==> src/rtl/rram_wv_16x16.sv <==
// rram_wv_16x16: behavioural RRAM macro model with write-verify programming.
// A read returns data after READ_LAT cycles. A write repeats verify and program
// pulses until the stored word matches the target or the pulse budget runs out.
// Each pulse flips at most BITS_PER_PULSE cells, lowest index first.
module rram_wv_16x16 #(
  parameter int DATA_WIDTH     = 16,
  parameter int ADDR_WIDTH     = 4,
  parameter int BITS_PER_PULSE = 4,
  parameter int PULSE_CYCLES   = 2,
  parameter int MAX_PULSES     = 8,
  parameter int READ_LAT       = 1
) (
  input  logic                              clk0,
  input  logic                              rst0,
  input  logic                              csb0,
  input  logic                              web0,
  input  logic [ADDR_WIDTH-1:0]             addr0,
  input  logic [DATA_WIDTH-1:0]             din0,
  input  logic [DATA_WIDTH-1:0]             inj_stuck0,
  output logic                              ready0,
  output logic [DATA_WIDTH-1:0]             dout0,
  output logic                              rvalid0,
  output logic                              wdone0,
  output logic                              wfail0,
  output logic [$clog2(MAX_PULSES+1)-1:0]   pulses0
);

  localparam int DEPTH = 1 << ADDR_WIDTH;
  localparam int CW    = $clog2(MAX_PULSES + 1);
  localparam int LW    = (READ_LAT > 1) ? $clog2(READ_LAT) : 1;
  localparam int PW    = (PULSE_CYCLES > 1) ? $clog2(PULSE_CYCLES) : 1;

  localparam logic [CW-1:0] MAX_CNT   = CW'(MAX_PULSES);
  localparam logic [LW-1:0] LAT_LAST  = LW'(READ_LAT - 1);
  localparam logic [PW-1:0] PULS_LAST = PW'(PULSE_CYCLES - 1);
  localparam int unsigned   BPP       = BITS_PER_PULSE;

  typedef enum logic [1:0] {
    IDLE,
    READ,
    VERIFY,
    PULSE
  } state_t;

  state_t state, state_n;

  // Reset never touches the array. Power-up contents are zero in the
  // two-state simulators this model targets.
  logic [DATA_WIDTH-1:0] mem [DEPTH];

  logic [ADDR_WIDTH-1:0] addr_q;
  logic [DATA_WIDTH-1:0] target_q;
  logic [CW-1:0]         count;
  logic [LW-1:0]         lat_cnt;
  logic [PW-1:0]         pcyc_cnt;

  logic [DATA_WIDTH-1:0] diff;
  logic [DATA_WIDTH-1:0] flippable;
  logic [DATA_WIDTH-1:0] flip_mask;
  int unsigned           flip_cnt;

  logic accept;
  logic rd_done;
  logic wr_done;
  logic wr_fail;
  logic flip_en;

  assign ready0    = (state == IDLE);
  assign diff      = mem[addr_q] ^ target_q;
  assign flippable = diff & ~inj_stuck0;

  // Select the lowest-index BITS_PER_PULSE set bits of the flippable cells
  always_comb begin
    flip_mask = '0;
    flip_cnt  = 0;
    for (int unsigned i = 0; i < DATA_WIDTH; i++) begin
      if (flippable[i] && (flip_cnt < BPP)) begin
        flip_mask[i] = 1'b1;
        flip_cnt     = flip_cnt + 1;
      end
    end
  end

  // Next-state logic and per-cycle strobes
  always_comb begin
    state_n = state;
    accept  = 1'b0;
    rd_done = 1'b0;
    wr_done = 1'b0;
    wr_fail = 1'b0;
    flip_en = 1'b0;
    unique case (state)
      IDLE: begin
        if (!csb0) begin
          accept  = 1'b1;
          state_n = web0 ? READ : VERIFY;
        end
      end
      READ: begin
        if (lat_cnt == LAT_LAST) begin
          rd_done = 1'b1;
          state_n = IDLE;
        end
      end
      VERIFY: begin
        if (diff == '0) begin
          wr_done = 1'b1;
          state_n = IDLE;
        end else if (count == MAX_CNT) begin
          wr_done = 1'b1;
          wr_fail = 1'b1;
          state_n = IDLE;
        end else begin
          state_n = PULSE;
        end
      end
      PULSE: begin
        if (pcyc_cnt == PULS_LAST) begin
          flip_en = 1'b1;
          state_n = VERIFY;
        end
      end
      default: state_n = IDLE;
    endcase
  end

  // State, counters, captured request and registered outputs
  always_ff @(posedge clk0) begin
    if (rst0) begin
      state    <= IDLE;
      rvalid0  <= 1'b0;
      wdone0   <= 1'b0;
      wfail0   <= 1'b0;
      pulses0  <= '0;
      dout0    <= '0;
      count    <= '0;
      lat_cnt  <= '0;
      pcyc_cnt <= '0;
    end else begin
      state   <= state_n;
      rvalid0 <= rd_done;
      wdone0  <= wr_done;
      wfail0  <= wr_fail;
      if (accept) begin
        addr_q   <= addr0;
        target_q <= din0;
        count    <= '0;
        lat_cnt  <= '0;
      end
      if (state == READ) lat_cnt <= lat_cnt + 1'b1;
      if (rd_done) dout0 <= mem[addr_q];
      if (wr_done) pulses0 <= count;
      if (state == VERIFY) pcyc_cnt <= '0;
      if (state == PULSE) pcyc_cnt <= pcyc_cnt + 1'b1;
      if (flip_en) count <= count + 1'b1;
    end
  end

  // Array update on the final edge of a pulse; a coinciding reset cancels it
  always_ff @(posedge clk0) begin
    if (!rst0 && flip_en) mem[addr_q] <= mem[addr_q] ^ flip_mask;
  end

endmodule

==> config.mk <==
export PLATFORM = asap7
export DESIGN_NAME = rram_wv_16x16
export DESIGN_NICKNAME = d
export VERILOG_FILES = /design/src/rtl/rram_wv_16x16.sv
export SDC_FILE = /design/constraint.sdc
export NUM_CORES = 1
export LEC_CHECK = 0
export BUFFER_PORTS_ARGS = -buffer_cell BUFx2_ASAP7_75t_R
export CAP_MARGIN = 20
export CORE_UTILIZATION = 60
export CORNER = TC
export CTS_CLUSTER_SIZE = 10
export DETAILED_ROUTE_END_ITERATION = 6
export PLACE_DENSITY = 0.8
export SYNTH_ARGS = -nofsm -noshare
export SYNTH_HDL_FRONTEND = slang
export SYNTH_SLANG_ARGS = --single-unit
==> constraint.sdc <==
# times in ps, capacitances in fF
create_clock -name clk0 -period 1090 [get_ports clk0]
set_input_delay 54.5 -clock clk0 [delete_from_list [all_inputs] [get_ports clk0]]
set_output_delay 54.5 -clock clk0 [all_outputs]
set_load 2 [all_outputs]
## After elaboration in Yosys (flattened, before gate mapping)

Memory sizes are Yosys's and may differ from the RTL's. A register that Yosys moved wholly into a read port is not among the register bits.
Cells that the tools add are included.

- $add $sub $neg: 17
- $lt $le $gt $ge: 15
- Equality and inequality tests: 7
- Mux-type cells: 56
- Bitwise operators: 6
- Reduce and logical (&&, ||, !) cells: 25

Operators by type and width:

| cell | count |
|---|---|
| $lt A32 B3 Y1 const B | 15 |
| $add A32 B1 Y32 const B | 14 |
| $mux W32 | 14 |
| $mux W1 | 32 |
| $xor A16 B16 Y16 | 2 |
| $and A16 B16 Y16 | 1 |
| $logic_and A1 B1 Y1 | 16 |
| $logic_not A16 Y1 | 1 |
| $not A16 Y16 | 1 |
| $mux W2 | 6 |
| $mux W4 | 3 |
| $pmux W2 S4 | 1 |
| $ne A2 B2 Y1 const B | 3 |
| $reduce_bool A2 Y1 | 3 |
| $add A4 B1 Y4 const B | 1 |
| $eq A2 B2 Y1 const B | 2 |
| $eq A4 B4 Y1 const B | 1 |
| $reduce_and A3 Y1 | 1 |
| $reduce_or A3 Y1 | 1 |
| $add A1 B1 Y1 const B | 2 |
| $eq A2 B1 Y1 const B | 1 |
| $logic_not A2 Y1 | 1 |
| $not A1 Y1 | 2 |
| $reduce_and A2 Y1 | 1 |
| $logic_not A1 Y1 | 1 |

- Register bits: 51
- Memory bits (writable): 256
- Input port bits: 40
- Output and inout bits: 24
- Memories: 1

Memory list:

| name | words | width | rd ports | clocked after Yosys merged registers in | wr ports | line | source |
|---|---|---|---|---|---|---|---|
| mem | 16 | 16 | 1 | 1 | 1 | 49 | `logic [DATA_WIDTH-1:0] mem [DEPTH];` |

## Longest topological paths before layout

Gate-level depths: netlist (run 1).

- Word-level depth: 49
- Mapped depth: 29
- Mapped depth without buffers: 24

## Least setup slack after synthesis (run 1)

OpenSTA, ideal clock, no wires.

- Path type: register to register
- Start point: reg (tool-made name)
- End point: mem mem[10][15]
- Arrival time: 934.6 ps
- Slack: 135.6 ps
- Cell stages (with the launch flop): 29
- Buffers on the path: 7
- Cells stage by stage: DFFHQNx1 BUFx12f BUFx12f BUFx6f OA211x2 OA33x2 AO21x1 AOI21x1 XNOR2x2 XOR2x2 XNOR2x2 NAND2x1 FAx1 BUFx2 OR5x1 AO21x1 AND4x1 OR3x1 OA211x2 BUFx3 OA211x2 XOR2x2 AOI211x1 OR4x1 NOR2x1 AO21x1 BUFx6f BUFx6f AO31x2

RTL lines:

| what | line |
|---|---|
| end, declared | 49 |

==> flow_summary_export.csv, run 1 <==
group,metric,value,unit
outcome,status,"complete, no violations",
die,chipHeight,21.6,um
timing,post-route-period-util,96.0,%
yosys,synthCells,1848,
yosys,yosys.area.top_type_share,39.2,%
route,m3WireLength,2.21,mm
timing,finalHoldViolCount,0,
worst_setup_path,required,1172,ps
power,total_leakage_power,206,nW
yosys,syn_nets,1889,
route,wl_m4,494,um
finish,fill_cells,1884,
yosys,synth.distinct_cells,44,
clocking,numCtsBuffers,38,
clocking,tritoncts,"done",
clocking,clk_latency,99,ps
yosys,ys_ff_latch,311,
die,ios,64,
power,power_switching_share,39.3,%
route,via_count,15767,
timing,fin_ws,44.1,ps
placed_design,dp.final_hpwl,2.86,mm
route,drt_iter0_drc,334,
route,m2Wirelength,1.76,mm
finish,layout.nets,1930,
worst_setup_path,r2r_end,"mem[15][14]",
worst_setup_path,worstPathMaxFanout,43,
route,top_layer_used,"M5",
timing,fin_skew,6.91,ps
global_route,grt_max_degree,78,
worst_setup_path,worst-setup-path-type,"flop to flop",
route,vias_per_cell,7.69,
yosys,async_flop_share,0,%
hold_path,holdPathEnd,"state[0]",
hold_path,holdCritStartpoint,"csb0",
yosys,yosysSeqAreaShare,39.2,%
route,wl,4.57,mm
power,clkPwrFrac,20.7,%
route,drc,0,
clocking,post-cts-setup-buffers,0,
clocking,cts-hold-fix-buffers,45,
worst_setup_path,endpoint_kind,"flop",
timing,fmax,0.956,GHz
clocking,cts-resized-gates,0,
die,core-area,381,um^2
timing,fin_setup_tns,0,ps
global_route,grt_usage,11.8,%
power,p_total,1.22,mW
placed_design,place.gp.congestion,0.611,
yosys,synth-main-ff-cell,"DFFHQNx1",
yosys,syn_avg_cell_area,0.125,um^2
route,wl_per_cell,2.23,um
worst_setup_path,crit_family,"compound AO/OA/AOI/OAI gates",
hold_path,hold_class,"input pin to flop",
worst_setup_path,rrSetupSlack,44,ps
worst_setup_path,crit_slowest_cell,"DFFHQNx3",
die,start_util,60.7,%
finish,area_growth,5.07,%
worst_setup_path,crit_top_cell,"OA211x2",
hold_path,hold_depth,4,
timing,drv_slew,0,
yosys,synthesis.area,231,um^2
worst_setup_path,cp.arrival,1128,ps
die,die_w,21.6,um
power,pwr-share-seq,31.9,%
power,p_per_area,5020,nW/um^2
timing,slew_headroom,27.0,%
finish,n_antenna_cell,0,
clocking,cts_buffer_depth,3,
placed_design,port_buffers,63,
finish,drive_gt1_share,26.2,%
route,drt_first_pass_iters,4,
placed_design,post-place-ws,59.1,ps
worst_setup_path,r2r_cells,24,
yosys,yosys_warnings,1,
global_route,grt_pass1_wl,7.11,mm
worst_setup_path,crit_path_start_kind,"flop",
worst_setup_path,worstPathCellList,"BUFx6f > NAND2x1 > OA211x2 > OA33x2 > AOI211x1 > NOR2x1 > XOR2x2 > XNOR2x2 > NAND2x1 > FAx1 > INVx1 > OA211x2 > AO21x1 > OA31x2 > XNOR2x2 > OR3x1 > OA211x2 > OA211x2 > XOR2x2 > AOI211x1 > OR4x1 > OA21x2 > AOI21x1 > AO21x2",
global_route,grt_pass1_vias,14132,
clocking,clockRootBuffer,"BUFx4",
job,cap_violations,0,
yosys,synth_area_leaders,"DFFHQNx1 39%, NOR2x1 12%, AO21x1 10%",
timing,finalSetupViolCount,0,
clocking,h-tree-depth,2,
yosys,synth.most_common_cell,"NOR2x1",
timing,rsz0062_at_grt,"false",
route,drtAntennaViolNets,0,
global_route,gr-total-overflow,0,
worst_setup_path,critPathMaxStageDelay,119,ps
power,internal_power,0.741,mW
power,p_sw,0.479,mW
clocking,cts.clk_slew.worst_paths,15,ps
power,pwr-share-comb,47.4,%
yosys,synth_top_area_cell,"DFFHQNx1",
power,vdd_drop_max,2.80,mV
die,num_rows,72,
timing,post-route-min-period,1046,ps
yosys,ys_top_cells_by_count,"313 x NOR2x1, 311 x DFFHQNx1, 271 x AO21x1",
clocking,cts.sinks,311,
timing,tightest_slew,234,ps
worst_setup_path,crit_buf_inv,2,
timing,hold_ws,10.5,ps
die,dieArea,468,um^2
cells in the final DEF (no fill, tap or decap), types with 17 or more instances in the layout:
| cell type | synthesis | final |
|---|---|---|
| NOR2x1 | 313 | 313 |
| AO21x1 | 271 | 271 |
| BUFx2 | 118 | 119 |
| BUFx8 | 0 | 33 |
| OR2x2 | 17 | 17 |
| DFFHQNx1 | 311 | 310 |
| OR3x1 | 66 | 66 |
| AND3x1 | 39 | 39 |
| OA211x2 | 157 | 157 |
| AND2x2 | 24 | 24 |
| AO31x2 | 17 | 17 |
| NAND2x1 | 161 | 161 |
| INVx1 | 177 | 177 |
| BUFx3 | 9 | 28 |
| XNOR2x2 | 28 | 28 |
tightest hold or removal path, delay by kind of cell:
family	cells	cell delay [ps]
buf+inv	3	40
compound gates	1	27
kinds of logic after synthesis:
kind of cell	Yosys count	share of synthesized area (%)
adder cells (fa/ha/maj)	3	0.202
AND/OR/NAND/NOR	654	25.3
AO/OA/AOI/OAI	529	24.6
flip-flops	311	39.2
buffers and inverters	314	8.19
XOR/XNOR	37	2.56
cell type report:
cell class | instances | area [um^2] | share of cell area, %
Tap cell | 144 | 4.20 | 1.73
Timing Repair Buffer | 137 | 10.5 | 4.30
Sequential cell | 311 | 90.7 | 37.3
Clock inverter | 3 | 0.219 | 0.0899
Clock buffer | 54 | 7.99 | 3.28
Multi-Input combinational cell | 1223 | 122 | 50.1
Inverter | 178 | 7.80 | 3.21
power groups by stage:
stage	sequential [mW]	clock, mW	combinational (mW)
6_report	0.389	0.253	0.579
5_1_grt	0.390	0.265	0.601
4_1_cts	0.389	0.254	0.573
3_5_place_dp	0.399	0	0.569
3_3_place_gp	0.399	0	0.565
2_1_floorplan	0.390	0	0.545
worst max path at each step:
stage                     startpoint     endpoint  slack, ps  depth (start not counted)
after floorplan                 flop  mem[10][15]        136                         28
after global placement          flop  mem[12][15]         69                         25
after detailed placement        flop   mem[9][15]         59                         25
after CTS                       flop   mem[9][15]         59                         25
after global routing            flop  mem[11][15]         17                         25
final                           flop  mem[15][14]         44                         24
metal layers:
metal	track usage [%]	vias to the layer above
M1	-	6265
M2	28.6	8450
M3	24.4	953
M4	2.09	99
M5	2.26	0
M6	0	0
M7	0	-
state kept, by name (all words and copies together), names as in the netlist, named ones only:
register and cells:
dout0 16, target_q 16, rvalid0 1, state 2, wfail0 1, wdone0 1, count 4, lat_cnt 1
addr_q 4, pulses0 4, pcyc_cnt 1, mem 256
metrics by stage:
step / util [%] / instance area (um^2) / std cells
4_1_cts: 63.8 / 243 / 2050
3_5_place_dp: 60.8 / 232 / 1948
3_3_place_gp: 60.8 / 232 / 1948
5_1_grt: 63.8 / 243 / 2050
6_report: 63.8 / 243 / 2050
2_1_floorplan: - / 231 / 1848
No activity file was read; power rests on OpenSTA's default activity.
==> inputs of run 2 (changes only) <==
--- a/config.mk
+++ b/config.mk
@@ -11,7 +11,8 @@
 export CORNER = TC
 export CTS_CLUSTER_SIZE = 10
 export DETAILED_ROUTE_END_ITERATION = 6
-export PLACE_DENSITY = 0.8
+export PLACE_DENSITY = 0.82
+export SETUP_SLACK_MARGIN = 40.0
 export SYNTH_ARGS = -nofsm -noshare
 export SYNTH_HDL_FRONTEND = slang
 export SYNTH_SLANG_ARGS = --single-unit
==> constraint.sdc (replaced) <==
# times in ps, capacitances in fF
create_clock -name clk0 -period 1165 [get_ports clk0]
set_input_delay 58.25 -clock clk0 [delete_from_list [all_inputs] [get_ports clk0]]
set_output_delay 58.25 -clock clk0 [all_outputs]
set_load 2 [all_outputs]
==> run 2 against run 1 <==
Net effect:
- clock skew about the same
- sequential power fell by 6.4%
- flip-flop and latch count unchanged
- maximum frequency decreased by 3.5%
- largest cell class unchanged
- highest routed layer unchanged
- largest power group unchanged
- critical path depth down 1
- cell area decreased by 0.13%
==> flow_summary_export.csv, run 2 (synthesis gave the netlist of run 1 again) <==
group,metric,value,unit
finish,mostFrequentLayoutCell,"NOR2x1",
power,total_leakage_power,206,nW
power,p_per_area,4700,nW/um^2
die,ios,64,
placed_design,dpl.cell_count,1948,
timing,drv_slew,0,
worst_setup_path,rrSetupSlack,82,ps
worst_setup_path,r2r_end,"mem[10][15]",
timing,finalSetupViolCount,0,
hold_path,hold_class,"input pin to flop",
clocking,clockRootBuffer,"BUFx4",
global_route,gr-total-overflow,0,
clocking,numCtsBuffers,38,
finish,fill_cells,1843,
global_route,grt_pass1_vias,14095,
die,num_rows,72,
clocking,cts.clk_slew.worst_paths,16,ps
route,drt_iter0_drc,308,
finish,fin_cells,2044,
finish,drive_gt1_share,26.0,%
global_route,grt_max_degree,105,
timing,finalHoldViolCount,0,
finish,largest_register_ffs,256,
clocking,h-tree-depth,2,
finish,layout.nets,1930,
finish,top_register,"mem",
hold_path,hold_depth,3,
timing,slew_headroom,14.5,%
timing,rsz0062_at_grt,"false",
worst_setup_path,endpoint_kind,"flop",
worst_setup_path,r2r_cells,23,
route,drtAntennaViolNets,0,
finish,area_growth,4.93,%
route,via_count,15952,
timing,fin_skew,6.95,ps
route,wl,4.66,mm
power,vdd_drop_max,2.46,mV
global_route,grt_pass1_wl,7.20,mm
outcome,status,"complete, no violations",
worst_setup_path,crit_path_start_kind,"flop",
die,die_w,21.6,um
finish,reg.largest.list,"mem x256, dout0 x16, target_q x16",
route,vias_per_cell,7.80,
route,drt_first_pass_iters,4,
clocking,cts_buffer_depth,3,
worst_setup_path,required,1246,ps
placed_design,port_buffers,63,
timing,fmax,0.923,GHz
die,dieArea,468,um^2
finish,final_cell_mix,"313 x NOR2x1, 310 x DFFHQNx1, 271 x AO21x1",
hold_path,holdPathEnd,"addr_q[2]",
die,chipHeight,21.6,um
timing,tightest_slew,274,ps
route,drc,0,
job,cap_violations,0,
hold_path,holdCritStartpoint,"addr0[2]",
timing,hold_ws,6.94,ps
timing,post-route-min-period,1083,ps
clocking,cts-resized-gates,0,
worst_setup_path,worstPathMaxFanout,39,
timing,post-route-period-util,93.0,%
clocking,clk_latency,97,ps
clocking,cts.sinks,311,
finish,n_antenna_cell,0,
worst_setup_path,cp.arrival,1164,ps
clocking,tritoncts,"done",
placed_design,place.gp.congestion,0.613,
global_route,grt_usage,11.9,%
die,core-area,381,um^2
route,wl_per_cell,2.28,um
worst_setup_path,worst-setup-path-type,"flop to flop",
timing,fin_setup_tns,0,ps
placed_design,dp.final_hpwl,3.00,mm
die,start_util,60.7,%
## run 2: cell count changes in the layout (fill, tap and decap cells not counted)
cell    delta
INVx3      -2
BUFx24     -1
BUFx2     -10
BUFx6f     +2
BUFx10     +1
BUFx4f     +2
BUFx3      +1
BUFx8      +1
## run 2: critical path: stages (launching register included)
cell	delay (ps)
DFFHQNx3	120
OA211x2	57
OA33x2	51
AO21x1	32
AOI21x1	36
XNOR2x2	48
XOR2x2	37
XNOR2x2	24
NAND2x1	12
FAx1	60
INVx1	28
OA211x2	48
AO21x1	24
OA31x2	27
XNOR2x2	30
OR3x1	35
OA211x2	50
OA211x2	45
XOR2x2	47
AOI211x1	20
OR4x1	51
NOR2x1	21
AO21x1	95
AO31x2	46
## run 2: final cells by class
cell class | count | area [um^2] | share of cell area [%]
multi-input cells | 1223 | 122 | 50.2
clock buffers | 50 | 7.65 | 3.15
clock inverters | 1 | 0.0729 | 0.0300
flip-flops and latches | 311 | 90.7 | 37.3
inverters | 178 | 7.80 | 3.21
well taps | 144 | 4.20 | 1.73
repair buffers | 137 | 10.6 | 4.38
## run 2: worst max path at each step
stage | from | end | slack (ps) | depth (start not counted)
finish | flop | mem[10][15] | 82 | 23
global route | flop | mem[12][15] | 57 | 23
CTS | flop | mem[7][15] | 94 | 24
detailed placement | flop | mem[11][15] | 13 | 22
global placement | flop | mem[7][15] | 33 | 21
floorplan | flop | mem[10][15] | 211 | 28
## run 2: metrics by stage
step           setup WS (ps)  total power [mW]  cell area (um^2)  utilization, %
3_3_place_gp            33.0             0.898               232            60.8
4_1_cts                 94.2              1.14               243            63.7
2_1_floorplan            211             0.875               231               -
6_report                81.7              1.14               243            63.7
5_1_grt                 57.2              1.17               243            63.7
3_5_place_dp            12.8             0.904               232            60.8
## run 2: routing by layer
layer / GRT usage (%) / routed length (um)
M2: 28.4 / 1730
M3: 25.4 / 2320
M4: 2.18 / 533
M5: 1.87 / 80
M6: 0 / 0
M7: 0 / 0
## run 2: what timing repair did
action                                  CTS  global route
setup buffers                             3             0
endpoints found under the setup margin   16             0
endpoints found under the hold margin    27             0
hold buffers                             42             0
## run 2: power by group
part	switching (mW)	internal, mW
Sequential	0.0224	0.342
Clock	0.105	0.123
Combinational	0.321	0.227
==> inputs of run 3 (changes only) <==
--- a/config.mk
+++ b/config.mk
@@ -7,11 +7,13 @@
 export LEC_CHECK = 0
 export BUFFER_PORTS_ARGS = -buffer_cell BUFx2_ASAP7_75t_R
 export CAP_MARGIN = 20
-export CORE_UTILIZATION = 60
+export CELL_PAD_IN_SITES_DETAIL_PLACEMENT = 0
+export CELL_PAD_IN_SITES_GLOBAL_PLACEMENT = 1
+export CORE_UTILIZATION = 50
 export CORNER = TC
 export CTS_CLUSTER_SIZE = 10
 export DETAILED_ROUTE_END_ITERATION = 6
-export PLACE_DENSITY = 0.82
+export PLACE_DENSITY = 0.84
 export SETUP_SLACK_MARGIN = 40.0
 export SYNTH_ARGS = -nofsm -noshare
 export SYNTH_HDL_FRONTEND = slang
==> run 3 against run 2 <==
Net effect:
- largest power group unchanged
- worst setup slack got worse by 18 ps
- worst hold slack got worse by 2.6 ps
- sequential share of layout area fell by 0.86 points
- wire length rose by 2.2%
- maximum frequency fell by 1.7%
- clock power rose by 54%
- utilization fell by 9.4 points
==> flow_summary_export.csv, run 3 (synthesis gave the netlist of run 1 again) <==
group,metric,value,unit
outcome,status,"complete, no violations",
timing,finalHoldViolCount,0,
route,via_count,15599,
placed_design,post-place-ws,7.47,ps
die,chipHeight,23.5,um
route,drc,0,
route,drtAntennaViolNets,0,
global_route,grt_pass1_wl,7.30,mm
clocking,numCtsBuffers,37,
worst_setup_path,crit_path_start_kind,"flop",
power,total_leakage_power,215,nW
finish,fin_cells,2051,
finish,reg.largest.list,"mem x256, dout0 x16, target_q x16",
timing,tightest_slew,247,ps
die,num_rows,79,
global_route,grt_usage,10.2,%
job,cap_violations,0,
timing,fin_skew,12.5,ps
finish,top_register,"mem",
power,p_per_area,5090,nW/um^2
route,vias_per_cell,7.61,
timing,drv_slew,0,
timing,post-route-min-period,1102,ps
die,die_w,23.5,um
global_route,m4_usage,2.33,%
timing,fin_setup_tns,0,ps
clocking,cts-resized-gates,0,
finish,area_growth,7.40,%
clocking,h-tree-depth,2,
finish,mostFrequentLayoutCell,"NOR2x1",
placed_design,dp.final_hpwl,3.07,mm
die,dieArea,553,um^2
finish,drive_gt1_share,25.7,%
finish,layout.nets,1925,
route,drt_iter0_drc,364,
global_route,grt_max_degree,73,
route,wl_per_cell,2.32,um
placed_design,dpl.cell_count,1965,
timing,fmax,0.908,GHz
timing,fin_ws,63.4,ps
timing,post-route-period-util,94.6,%
worst_setup_path,endpoint_kind,"flop",
placed_design,port_buffers,63,
clocking,clockRootBuffer,"BUFx8",
finish,final_cell_mix,"313 x NOR2x1, 310 x DFFHQNx1, 271 x AO21x1",
placed_design,place_area,232,um^2
hold_path,holdCritStartpoint,"din0[12]",
die,start_util,50.6,%
finish,n_antenna_cell,0,
clocking,cts.clk_slew.worst_paths,11,ps
route,wl,4.76,mm
clocking,cts.sinks,311,
timing,rsz0062_at_grt,"false",
clocking,cts_buffer_depth,3,
worst_setup_path,required,1241,ps
finish,final_area,249,um^2
finish,largest_register_ffs,256,
global_route,gr-total-overflow,0,
global_route,grt.busiest_layer,"M2",
power,vdd_drop_max,3.52,mV
clocking,tritoncts,"done",
clocking,clk_latency,98,ps
global_route,grtUsagem2,24.4,%
die,ios,64,
worst_setup_path,worstPathMaxFanout,53,
worst_setup_path,cp.arrival,1177,ps
worst_setup_path,worst-setup-path-type,"flop to flop",
placed_design,place.gp.congestion,0.575,
global_route,grt_use_m3,20.9,%
die,core-area,457,um^2
timing,slew_headroom,22.7,%
timing,finalSetupViolCount,0,
route,drt_first_pass_iters,4,
global_route,grt_pass1_vias,13903,
hold_path,hold_class,"input pin to flop",
[run 3: cell types whose count changed in the layout (fill, tap and decap cells not counted), moves of 4 or more]
cell,delta
BUFx3,+4
BUFx2,-4
BUFx4,-5
BUFx16f,+32
BUFx8,-29
BUFx4f,-6
[run 3: critical path: stages, from the launching register on]
cell      delay, ps
DFFHQNx3        121
BUFx3            86
NAND2x1          17
OA211x2          43
OA33x2           53
AO21x2           38
NAND2x1          19
BUFx3            26
NAND2x1          16
FAx1             62
INVx1            29
OA211x2          49
AO21x1           25
OA31x2           27
XNOR2x2          30
OR3x1            35
OA211x2          50
OA211x2          45
XOR2x2           47
AOI211x1         22
OR4x1            50
NOR2x1           20
AO21x1           97
AO31x2           46
[run 3: final cells by class]
| cell class | instances | area, um^2 |
|---|---|---|
| clock inverter | 4 | 1.69 |
| tap | 158 | 4.61 |
| inverter | 178 | 7.80 |
| timing repair buffer | 133 | 10.3 |
| clock buffer | 44 | 11.6 |
| fill | 2271 | 209 |
| sequential | 311 | 90.7 |
| multi-input combinational | 1223 | 122 |
[run 3: per-stage QoR]
stage / total power, mW / utilization [%] / hold WS [ps]
6_report: 1.27 / 54.4 / 4.32
5_1_grt: 1.30 / 54.4 / 0.0585
4_1_cts: 1.26 / 54.4 / 0.149
3_5_place_dp: 0.907 / 50.8 / 67.7
3_3_place_gp: 0.903 / 50.8 / 68.6
2_1_floorplan: 0.875 / - / 64.9
[run 3: worst paths after layout]
check / to / slack, ps / depth (start not counted)
worst min-delay path: target_q[12] / 4 / 3
worst max-delay path: mem[6][15] / 63 / 23
worst min register to register: mem[3][15] / 69 / 2
worst max register to register: mem[6][15] / 63 / 23
[run 3: repair_timing]
action                                  in CTS  in global routing
setup buffers                                3                  0
endpoints found under the setup margin      16                  0
hold buffers                                34                  1
hold endpoints to repair                    26                  1
[run 3: report_power, final]
part           total (mW)  switching, mW  internal [mW]
sequential          0.366         0.0217          0.344
combinational       0.551          0.323          0.228
clock               0.350          0.137          0.213
[run 3: routing by layer]
metal  wire [um]  up-vias
M1             -     6247
M2          1910     8531
M3          2320      737
M4           438       84
M5            90        0
M6             0        0
M7             0        -
